<file path="src/rtl/imem_program_loader.sv">
// imem_program_loader - buffers (address, instruction) stream words and writes them into IMEM, holding the core in reset until loaded.
// Revision: 1.0
`default_nettype none

module imem_program_loader #(
  parameter int ADDR_W          = 32,
  parameter int DATA_W          = 32,
  parameter int FIFO_DEPTH      = 4,
  parameter int IMEM_WORDS      = 64,
  parameter int CORE_RST_CYCLES = 2
) (
  input  logic              clk,
  input  logic              reset,
  input  logic              s_valid,
  output logic              s_ready,
  input  logic [ADDR_W-1:0] s_addr,
  input  logic [DATA_W-1:0] s_data,
  input  logic              s_last,
  input  logic              imem_ready,
  output logic              write_en,
  output logic [ADDR_W-1:0] write_address,
  output logic [DATA_W-1:0] write_data,
  output logic              core_reset,
  output logic              done,
  output logic              error,
  output logic [15:0]       words_loaded,
  input  logic              reload
);

  localparam int PTR_W  = $clog2(FIFO_DEPTH);
  localparam int CNT_W  = PTR_W + 1;
  localparam int HOLD_W = $clog2(CORE_RST_CYCLES + 1);

  typedef enum logic [1:0] {
    IDLE = 2'd0,
    LOAD = 2'd1,
    HOLD = 2'd2,
    RUN  = 2'd3
  } state_t;

  state_t            state;
  logic [ADDR_W-1:0] fifo_addr [FIFO_DEPTH];
  logic [DATA_W-1:0] fifo_data [FIFO_DEPTH];
  logic [PTR_W-1:0]  wr_ptr;
  logic [PTR_W-1:0]  rd_ptr;
  logic [CNT_W-1:0]  count;
  logic              last_seen;
  logic [HOLD_W-1:0] hold_cnt;

  logic              fifo_full;
  logic              fifo_empty;
  logic              push;
  logic              pop;
  logic [ADDR_W-1:0] head_addr;
  logic              head_in_range;

  assign fifo_full     = (count == CNT_W'(FIFO_DEPTH));
  assign fifo_empty    = (count == '0);
  // Ready uses only registered occupancy, so a same-cycle pop never opens room for a push.
  assign s_ready       = reset && !fifo_full && !last_seen && (state == IDLE || state == LOAD);
  assign push          = s_valid && s_ready;
  assign pop           = (state == LOAD) && !fifo_empty && imem_ready;
  assign head_addr     = fifo_addr[rd_ptr];
  assign head_in_range = (head_addr < ADDR_W'(IMEM_WORDS));

  always_ff @(posedge clk) begin
    if (push) begin
      fifo_addr[wr_ptr] <= s_addr;
      fifo_data[wr_ptr] <= s_data;
    end
  end

  always_ff @(posedge clk or negedge reset) begin
    if (!reset) begin
      state         <= IDLE;
      wr_ptr        <= '0;
      rd_ptr        <= '0;
      count         <= '0;
      last_seen     <= 1'b0;
      hold_cnt      <= '0;
      write_en      <= 1'b0;
      write_address <= '0;
      write_data    <= '0;
      core_reset    <= 1'b1;
      done          <= 1'b0;
      error         <= 1'b0;
      words_loaded  <= '0;
    end else begin
      write_en <= 1'b0;

      if (push) begin
        wr_ptr <= wr_ptr + PTR_W'(1);
        if (s_last) last_seen <= 1'b1;
      end

      // Out-of-range words are still consumed so the stream keeps moving.
      if (pop) begin
        rd_ptr <= rd_ptr + PTR_W'(1);
        if (head_in_range) begin
          write_en      <= 1'b1;
          write_address <= head_addr;
          write_data    <= fifo_data[rd_ptr];
          if (words_loaded != 16'hFFFF) words_loaded <= words_loaded + 16'd1;
        end else begin
          error <= 1'b1;
        end
      end

      case ({push, pop})
        2'b10:   count <= count + CNT_W'(1);
        2'b01:   count <= count - CNT_W'(1);
        default: count <= count;
      endcase

      case (state)
        IDLE: begin
          if (push) state <= LOAD;
        end
        LOAD: begin
          if (last_seen && fifo_empty) begin
            state    <= HOLD;
            hold_cnt <= HOLD_W'(CORE_RST_CYCLES);
          end
        end
        HOLD: begin
          hold_cnt <= hold_cnt - HOLD_W'(1);
          if (hold_cnt == HOLD_W'(1)) begin
            state      <= RUN;
            core_reset <= 1'b0;
            done       <= 1'b1;
          end
        end
        RUN: begin
          if (reload) begin
            state        <= IDLE;
            core_reset   <= 1'b1;
            done         <= 1'b0;
            last_seen    <= 1'b0;
            words_loaded <= '0;
          end
        end
        default: state <= IDLE;
      endcase
    end
  end

endmodule

`default_nettype wire

</file>
<file path="config.mk">
export PLATFORM = asap7
export DESIGN_NAME = imem_program_loader
export DESIGN_NICKNAME = d
export VERILOG_FILES = /design/src/rtl/imem_program_loader.sv
export SDC_FILE = /design/constraint.sdc
export NUM_CORES = 1
export LEC_CHECK = 0
export CORE_ASPECT_RATIO = 0.7
export CORE_UTILIZATION = 63
export CORNER = BC
export CTS_CLUSTER_SIZE = 8
export DETAILED_ROUTE_END_ITERATION = 12
export DONT_BUFFER_PORTS = 1
export GPL_TIMING_DRIVEN = 0
export PLACE_DENSITY = 0.79
export SLEW_MARGIN = 25
export SYNTH_ARGS = -nofsm -noshare
export SYNTH_HDL_FRONTEND = slang
export SYNTH_SLANG_ARGS = --single-unit
</file>
<file path="constraint.sdc">
# times in ps, capacitances in fF
create_clock -name clk -period 370 [get_ports clk]
set_clock_uncertainty 20 [all_clocks]
set_input_delay 18.5 -clock clk [delete_from_list [all_inputs] [get_ports clk]]
set_output_delay 18.5 -clock clk [all_outputs]
set_load 2 [all_outputs]
</file>
[Word-level counts from Yosys, hierarchy flattened]
Memory sizes are Yosys's and may differ from the RTL's. A register that Yosys moved wholly into a read port is not among the register bits.
Cells that the tools add are included.
Operators by class
  mux-type cells: 26
  equality and inequality tests: 12
  shift-type cells: 0
  reduce and logical (&&, ||, !) cells: 22
  order comparisons: 1
  divide/modulo/power cells: 0
  $add $sub $neg: 6
  bitwise gates (word level): 1
  multiply operators: 0
Operators by type and width (number)
  two-way mux 16 bit: 5
  less-than comparator 32 x 7 -> 1 bit (second input constant): 1
  adder 16 x 1 -> 16 bit (second input constant): 1
  inequality test 16 bit (second input constant): 1
  two-way mux 1 bit: 12
  two-way mux 2 bit: 4
  case mux 2 bit (4 select lines): 1
  logical AND 1 bit: 7
  == test 2 x 1 -> 1 bit (second input constant): 3
  == test 2 bit (second input constant): 3
  inequality test 2 bit (second input constant): 3
  case mux 3 bit (2 select lines): 1
  AND reduction 2 bit: 3
  nonzero test 2 bit: 3
  adder 2 x 1 -> 2 bit (second input constant): 2
  zero test 1 bit: 4
  case mux 1 bit (2 select lines): 2
  case mux 2 bit (2 select lines): 1
  AND reduction 4 bit: 1
  adder 3 x 1 -> 3 bit (second input constant): 1
  == test 3 bit (second input constant): 1
  zero test 3 bit: 1
  AND reduction 3 bit: 1
  subtractor 3 x 1 -> 3 bit (second input constant): 1
  5 further kinds: 5
Storage, ports and cells
  flip-flop bits (word level): 64
  output and inout bits: 85
  memory bits (read-only): 0
  logic and storage cells: 82
  memory bits (writable): 256
  input port bits: 70
  memories: 2
  latch bits: 0
Memory list
  fifo_addr: words 4, width 32, read ports 1, clocked after memory_dff 0, write ports 1, line 42  | logic [ADDR_W-1:0] fifo_addr [FIFO_DEPTH];
  fifo_data: words 4, width 32, read ports 1, clocked after memory_dff 1, write ports 1, line 43  | logic [DATA_W-1:0] fifo_data [FIFO_DEPTH];

[Logic depth before layout (Yosys ltp)]
Gate-level depths: netlist of run 1.
  depth in word-level cells: 9
  gate-level depth with buffers: 10
  depth with buffers taken out: 7

[Worst setup path before layout of run 1]
Ideal clock, no wire load.
  path type: flip-flop to flip-flop
  start point: reg words_loaded[1]
  end point: reg words_loaded[3]
  setup time: 14.8 ps
  stages on the path, launching flop included: 8
  slack: 92.0 ps
  path buffers: 0
  arrival time: 243.2 ps
  period minus slack after synthesis: 278.0 ps
  required time: 335.2 ps
  cells stage by stage: DFFASRHQNx1 -> OR5x2 -> OR4x2 -> OR4x2 -> NOR2x2 -> OR4x2 -> OR3x1 -> AND3x2
On the way
  word-level cells in the longest chain between the ends: 6
  elaborated cells on any way between the ends: 7
  classes of those cells: add/sub: 1; eq/ne: 1; mux: 5
Ends and longest elaborated chain
  start: declaration: line 26  | output logic [15:0] words_loaded,
  start signal: assignment: line 103  | if (words_loaded != 16'hFFFF) words_loaded <= words_loaded + 16'd1;
  adder 16 x 1 -> 16 bit / inequality test 16 bit (equally long branches): line 103
  two-way mux 16 bit (*): line 103
  two-way mux 16 bit (*): line 99  | if (head_in_range) begin
  two-way mux 16 bit (*): line 97  | if (pop) begin
  two-way mux 16 bit: line 134  | if (reload) begin
  two-way mux 16 bit (*): line 115  | case (state)
Every way passes the cells marked *; elsewhere a longest branch is shown, timed or not.
A chain may end at the register's enable or synchronous reset.

[Final worst setup path of run 1]
  start point: reg rd_ptr[1]
  end point: reg words_loaded[15]
On the way
  word-level cells in the longest chain between the ends: 6
Ends and longest elaborated chain
  start: declaration: line 45  | logic [PTR_W-1:0] rd_ptr;
  start signal: assignment: line 98  | rd_ptr <= rd_ptr + PTR_W'(1);
  memory read (4 x 32 bit) (*)
  less-than comparator 32 x 7 -> 1 bit (*): line 64  | assign head_in_range = (head_addr < ADDR_W'(IMEM_WORDS));
  two-way mux 16 bit (*): line 99
  two-way mux 16 bit (*): line 97
  two-way mux 16 bit: line 134
  two-way mux 16 bit (*): line 115
Marked as above.

==> summary.md, run 1 <==
| Metric | Value |
|---|---|
| Warnings from Yosys | 1 |
| GRT Util Overall | 14.9% |
| Clock root buffer | BUFx8 |
| Global route overflow | 0 |
| Commonest non-fill, non-tap cells in the layout | 646 x BUFx2, 288 x NOR2x1, 272 x AO21x1, 256 x DFFHQNx1, 172 x INVx1 |
| Max FO, Critical Path | 10 |
| Share of layout cells above drive strength 1 | 39.1% |
| Initial Util | 63.5% |
| Largest family of logic cells by synthesized area | simple AND/OR/NAND/NOR gates |
| Simple-gate area share of the yosys netlist | 21.4% |
| Period utilisation layout | 91.2% |
| Setup CP Type | reg -> reg |
| Reg clk slew, reported paths | 8 ps |
| Max cap viols | 0 |
| Vias per Instance | 7.29 |
| XOR/XNOR share of the synthesized area | 0.520% |
| Actual slew at the worst max-slew pin | 159 ps |
| Port Buffers | 0 |
| Routed Antenna Nets | 0 |
| Crit path arrival time | 370 ps |
| Peak supply drop | 11.4 mV |
| Vias in the first global route | 15200 |
| # nets final | 2339 |
| R2R Setup Slk | 33 ps |
| Status | complete, no violations |
| Syn Area/Cell | 0.138 um2 |
| Hold/Removal Path Class | in -> reg |
| H-tree depth | 2 |
| Worst flop-to-flop path endpoint | words_loaded[15]$_DFF_PN0_ |
| Endpoint type of the worst setup path | flop |
| DR WL/cell | 2.37 um |
| Adder-cell share of the synthesized area | 0% |
| Most common cell after layout, fill and taps aside | BUFx2 |
| Filler cell count | 1409 |
| Power per cell area | 12000 nW/um2 |
| CP endpoint | words_loaded[15]$_DFF_PN0_ |
| CTS tree | done |
| Row cnt | 57 |
| Layout area overhead | 30.4% |
| Area share of the leading cell type in the synthesized netlist | 34.6% |
| Crit. Startpoint | rd_ptr[1]$_DFFE_PN0P_ |
| Endpoints failing setup | 0 |
| Num Clock Sinks | 352 |
| #FFs+latches synth | 352 |
| Top FF cell, synth | DFFHQNx1 |
| Cell taking the most area after synthesis | DFFHQNx1 |
| Core area | 340 um2 |
| Req. time, crit path | 403 ps |
| DR vias | 17500 |
| I/O Pins | 155 |
| Register area share after synthesis | 51.4% |
| Worst hold slack | 0.311 ps |
| Fin util | 82.9% |
| Global placement routability congestion | 0.574 |
| R2r worst-path depth | 11 |
| Pre-CTS setup slack | 58.8 ps |
| Final worst slack | 32.7 ps |
| Unrepaired setup endpoints after global routing | no |
| Final hold vios | 0 |
| Inserted Clock Buffers | 49 |
| Tmin final | 337 ps |
| Slew headroom | 50.4% |
| Distinct cells, synth | 39 |
| Die Span X | 24.1 um |
| Routed WL | 5700 um |
| Slew Limit Fails | 0 |
| N_diodes | 0 |
| Largest net degree at the start of global routing | 96 |
| Drt first pass iters | 4 |
| Top cells by area, synth | DFFHQNx1 35%, DFFASRHQNx1 17%, NOR2x1 12% |
| DP HPWL | 3180 um |
| First-pass GRT wire length | 8050 um |
| R2R Path Start | rd_ptr[1]$_DFFE_PN0P_ |
| Die Area | 422 um2 |
| Latest clock arrival within the worst-skew pair | 74 ps |
| Clock Path Buffers | 3 |
| Synth Cell Area | 216 um2 |
| CP Launch Type | flop |
| Max frequency | 2960 MHz |
| Async SR Flop Fraction | 27.3% |
| DIE HEIGHT | 17.5 um |
| Setup_tns | 0 ps |
| Gate Count Post-Synth | 1570 |
| Pleak | 0.187 uW |
| Drt first-iter violations | 334 |
| Post-synthesis compound-gate area fraction | 19.2% |
| Residual DRC | 0 |
==> logic make-up after synthesis <==
kind of cell              count (synthesis)
and+or+nand+nor                         506
AOI/OAI and AO/OA                       427
DFF                                     352
buffers and inverters                   277
xor gates and xnor gates                  7
other                                     1
==> layer usage <==
metal,track usage [%],vias to the layer above,wire length (um),share of wire (%)
M6,0,0,1,0.018
M2,36.3,9302,1920,34
M4,4.46,223,836,15
M1,-,6441,-,-
M7,0,-,0,0
M3,29.3,1565,2740,48
M5,3.36,2,196,3.4
==> how the worst min path moves through the flow <==
stage	startpoint	to	slack (ps)	depth (start not counted)
2_1_floorplan	reset	core_reset$_DFFE_PN1P_	-27	0
3_3_place_gp	reset	write_address[3]$_DFFE_PN0P_	-6	0
3_5_place_dp	reset	write_address[2]$_DFFE_PN0P_	-7	0
4_1_cts	s_data[10]	fifo_data[2][10]$_DFFE_PP_	-72	1
5_1_grt	reload	last_seen$_DFF_PN0_	0.6	7
6_report	reload	last_seen$_DFF_PN0_	0.3	7
==> Yosys cell counts (5+ instances only) <==
| master | n |
|---|---|
| AND2x2 | 9 |
| BUFx3 | 17 |
| INVx1 | 172 |
| NOR2x1 | 288 |
| OA21x2 | 43 |
| XNOR2x2 | 7 |
| OAI21x1 | 14 |
| AND5x1 | 10 |
| OR3x1 | 55 |
| AND4x1 | 14 |
| AOI21x1 | 12 |
| NAND2x1 | 84 |
| DFFHQNx1 | 256 |
| AO21x1 | 272 |
| BUFx2 | 74 |
| DFFASRHQNx1 | 96 |
| AND3x1 | 19 |
| OA211x2 | 81 |
| BUFx4f | 9 |
| OR4x2 | 5 |
==> flip-flops by register name (all words and copies together) (netlist names) <==
| name | cells |
|---|---|
| count | 3 |
| write_en | 1 |
| hold_cnt | 2 |
| state | 2 |
| write_address | 32 |
| wr_ptr | 2 |
| words_loaded | 16 |
| core_reset | 1 |
| rd_ptr | 2 |
| last_seen | 1 |
| fifo_data | 128 |
| fifo_addr | 128 |
| error | 1 |
| done | 1 |
| write_data | 32 |
==> critical path: stages, from the launching register on <==
cell and delay (ps):
DFFASRHQNx1 63, INVx2 23, BUFx3 28, AOI21x1 16
OR3x1 26, AO22x1 20, OR2x2 17, BUFx4f 17
BUFx2 30, OR3x1 28, AOI21x1 9, BUFx2 14
==> layout make-up <==
class,count,area [um2],area share (%)
Timing Repair Buffer,553,40.8,14.5
Clock buffer,73,17.2,6.12
Clock inverter,1,0.146,0.0518
Buffer,104,8.51,3.02
Tap cell,114,3.32,1.18
Inverter,173,7.58,2.69
Multi-Input combinational cell,940,88.8,31.5
Tie cell,96,4.20,1.49
Sequential cell,352,111,39.4
==> power breakdown <==
group	internal, uW	leakage [uW]	total, uW	switching [uW]
clock	1270	0.0169	1930	656
sequential	1320	0.0424	1320	3.18
combinational	77.4	0.128	138	60.4
total	2670	0.187	3390	719
==> repair_timing <==
item | in CTS | in global routing
setup buffers | 0 | 0
hold endpoints to repair | 381 | 136
hold buffers | 373 | 179
endpoints found under the setup margin | 0 | 0
==> through the flow <==
| step | cell area, um2 | instances | power (uW) |
|---|---|---|---|
| after floorplan | 220 | 1665 | 1370 |
| after global placement | 223 | 1779 | 1370 |
| after detailed placement | 223 | 1779 | 1370 |
| after CTS | 268 | 2226 | 3330 |
| after global routing | 282 | 2406 | 3440 |
| final | 282 | 2406 | 3390 |
(Power assumes the default switching activity.)
==> run 2: changes to the inputs <==
--- a/config.mk
+++ b/config.mk
@@ -6,13 +6,13 @@
 export NUM_CORES = 1
 export LEC_CHECK = 0
 export CORE_ASPECT_RATIO = 0.7
-export CORE_UTILIZATION = 63
+export CORE_UTILIZATION = 65
 export CORNER = BC
 export CTS_CLUSTER_SIZE = 8
 export DETAILED_ROUTE_END_ITERATION = 12
 export DONT_BUFFER_PORTS = 1
 export GPL_TIMING_DRIVEN = 0
-export PLACE_DENSITY = 0.79
+export PLACE_DENSITY = 0.82
 export SLEW_MARGIN = 25
 export SYNTH_ARGS = -nofsm -noshare
 export SYNTH_HDL_FRONTEND = slang
==> constraint.sdc (replaced) <==
# times in ps, capacitances in fF
create_clock -name clk -period 430 [get_ports clk]
set_clock_uncertainty 20 [all_clocks]
set_input_delay 21.5 -clock clk [delete_from_list [all_inputs] [get_ports clk]]
set_output_delay 21.5 -clock clk [all_outputs]
set_load 2 [all_outputs]
==> run 2 against run 1 <==
The flow now finishes with violations (hold timing). Final cell count decreased by 0.50%. Largest cell class unchanged. First-iteration DRC count is 30% higher. Highest routed layer is now M5. Via count rose by 0.60%. Utilization is 2.6 points higher. Critical path type unchanged.
==> summary.md, run 2 (same netlist as run 1, synthesis figures left out) <==
| Metric | Value |
|---|---|
| Port Buffers | 0 |
| Period utilisation layout | 77.6% |
| # nets final | 2326 |
| CP Launch Type | flop |
| Num Clock Sinks | 352 |
| Slew Limit Fails | 0 |
| Fin cells | 2394 |
| I/O Pins | 155 |
| Max FO, Critical Path | 10 |
| Setup Buffers After CTS | 0 |
| M3 wire length | 2850 um |
| Layout area overhead | 29.9% |
| Global route overflow | 0 |
| CTS tree | done |
| H-tree depth | 2 |
| Core area | 328 um2 |
| Crit path arrival time | 369 ps |
| Worst flop-to-flop path endpoint | words_loaded[15]$_DFF_PN0_ |
| Slew headroom | 37.1% |
| Clock Path Buffers | 3 |
| DR WL M4 | 899 um |
| Initial Util | 65.8% |
| R2R Path Start | rd_ptr[1]$_DFFE_PN0P_ |
| Worst hold slack | -0.151 ps |
| Commonest non-fill, non-tap cells in the layout | 637 x BUFx2, 288 x NOR2x1, 272 x AO21x1, 256 x DFFHQNx1, 172 x INVx1 |
| Violated checks | hold timing |
| Routed M2 length | 1830 um |
| Vias in the first global route | 15300 |
| Actual slew at the worst max-slew pin | 201 ps |
| Status | complete, but fails checks |
| Crit. Startpoint | rd_ptr[1]$_DFFE_PN0P_ |
| Vias per Instance | 7.37 |
| GRT Util Overall | 15.5% |
| Row cnt | 56 |
| R2R Setup Slk | 96 ps |
| Setup_tns | 0 ps |
| Power per cell area | 10400 nW/um2 |
| CP endpoint | words_loaded[15]$_DFF_PN0_ |
| Inserted Clock Buffers | 49 |
| Latest clock arrival within the worst-skew pair | 74 ps |
| Most common cell after layout, fill and taps aside | BUFx2 |
| Residual DRC | 0 |
| Die Area | 410 um2 |
| R2r worst-path depth | 11 |
| Hold/Removal Path Class | in -> async |
| Routed WL | 5780 um |
| Clock root buffer | BUFx8 |
| Final hold vios | 2 |
| Max cap viols | 0 |
| Share of layout cells above drive strength 1 | 38.8% |
| Drt first-iter violations | 434 |
| DR vias | 17600 |
| First-pass GRT wire length | 8140 um |
| Unrepaired setup endpoints after global routing | no |
| Filler cell count | 1181 |
| Routed Antenna Nets | 0 |
| Setup CP Type | reg -> reg |
| Drt first pass iters | 4 |
| DP HPWL | 3210 um |
| Global placement routability congestion | 0.579 |
| Tmin final | 334 ps |
| Largest net degree at the start of global routing | 97 |
| Req. time, crit path | 466 ps |
| Post-Place Cells | 1777 |
| Top Registers | fifo_addr: 128 flops, fifo_data: 128 flops |
| Pleak | 0.187 uW |
| Reg clk slew, reported paths | 8 ps |
| Endpoint type of the worst setup path | flop |
| DR WL/cell | 2.42 um |
| Endpoints failing setup | 0 |
| Peak supply drop | 8.69 mV |
| DIE HEIGHT | 17.3 um |
| Max frequency | 3000 MHz |
| N_diodes | 0 |
| Die Span X | 23.8 um |
[run 2: repair_timing]
item | in CTS | in global routing
hold buffers | 372 | 168
setup endpoints to repair | 0 | 0
hold endpoints to repair | 377 | 126
[run 2: worst max-delay path: stages (launching register included)]
cell         delay, ps
DFFASRHQNx1         62
INVx2               23
BUFx3               29
AOI21x1             16
OR3x1               25
AO22x1              20
OR2x2               17
BUFx4f              17
BUFx2               30
OR3x1               28
AOI21x1              9
BUFx2               14
[run 2: cell type report]
| class | count | area, um2 | share of cell area (%) |
|---|---|---|---|
| sequential | 352 | 111 | 39.6 |
| tie | 96 | 4.20 | 1.50 |
| buffer | 104 | 8.51 | 3.03 |
| clock inverter | 1 | 0.146 | 0.0520 |
| inverter | 173 | 7.58 | 2.70 |
| multi-input combinational | 940 | 88.8 | 31.7 |
| clock buffer | 76 | 17.5 | 6.22 |
| tap | 112 | 3.27 | 1.16 |
| timing repair buffer | 540 | 39.6 | 14.1 |
[run 2: worst min path at each step]
stage	startpoint	endpoint	slack [ps]	cells after the start
after floorplan	reset	core_reset$_DFFE_PN1P_	-24	0
after global placement	reset	write_address[27]$_DFFE_PN0P_	-11	0
after detailed placement	reset	write_address[24]$_DFFE_PN0P_	-11	0
after CTS	s_data[1]	fifo_data[3][1]$_DFFE_PP_	-69	1
after global routing	reset	write_address[22]$_DFFE_PN0P_	0.5	6
final	reset	write_address[27]$_DFFE_PN0P_	-0.2	6
[run 2: layer usage]
metal,share of wire [%],vias to the layer above,GRT usage [%]
M5,3.4,0,3.41
M6,0,0,0
M4,16,235,5.01
M1,-,6418,-
M3,49,1685,31.2
M7,0,-,0
M2,32,9300,36.3
[run 2: stage by stage]
stage	total power, uW	utilization [%]	worst slack, ps	instance area [um2]
CTS	2880	81.8	115	268
finish	2920	85.5	96.4	281
floorplan	1170	-	152	220
global route	2970	85.5	94.2	281
global placement	1180	68.1	121	223
detailed placement	1180	68.1	119	223
[run 2: power by group]
| part | leakage (uW) | total [uW] | internal (uW) | switching [uW] |
|---|---|---|---|---|
| logic | 0.127 | 116 | 64.3 | 51.1 |
| clock network | 0.0170 | 1670 | 1100 | 569 |
| registers | 0.0424 | 1140 | 1130 | 2.86 |
| total | 0.187 | 2920 | 2300 | 623 |
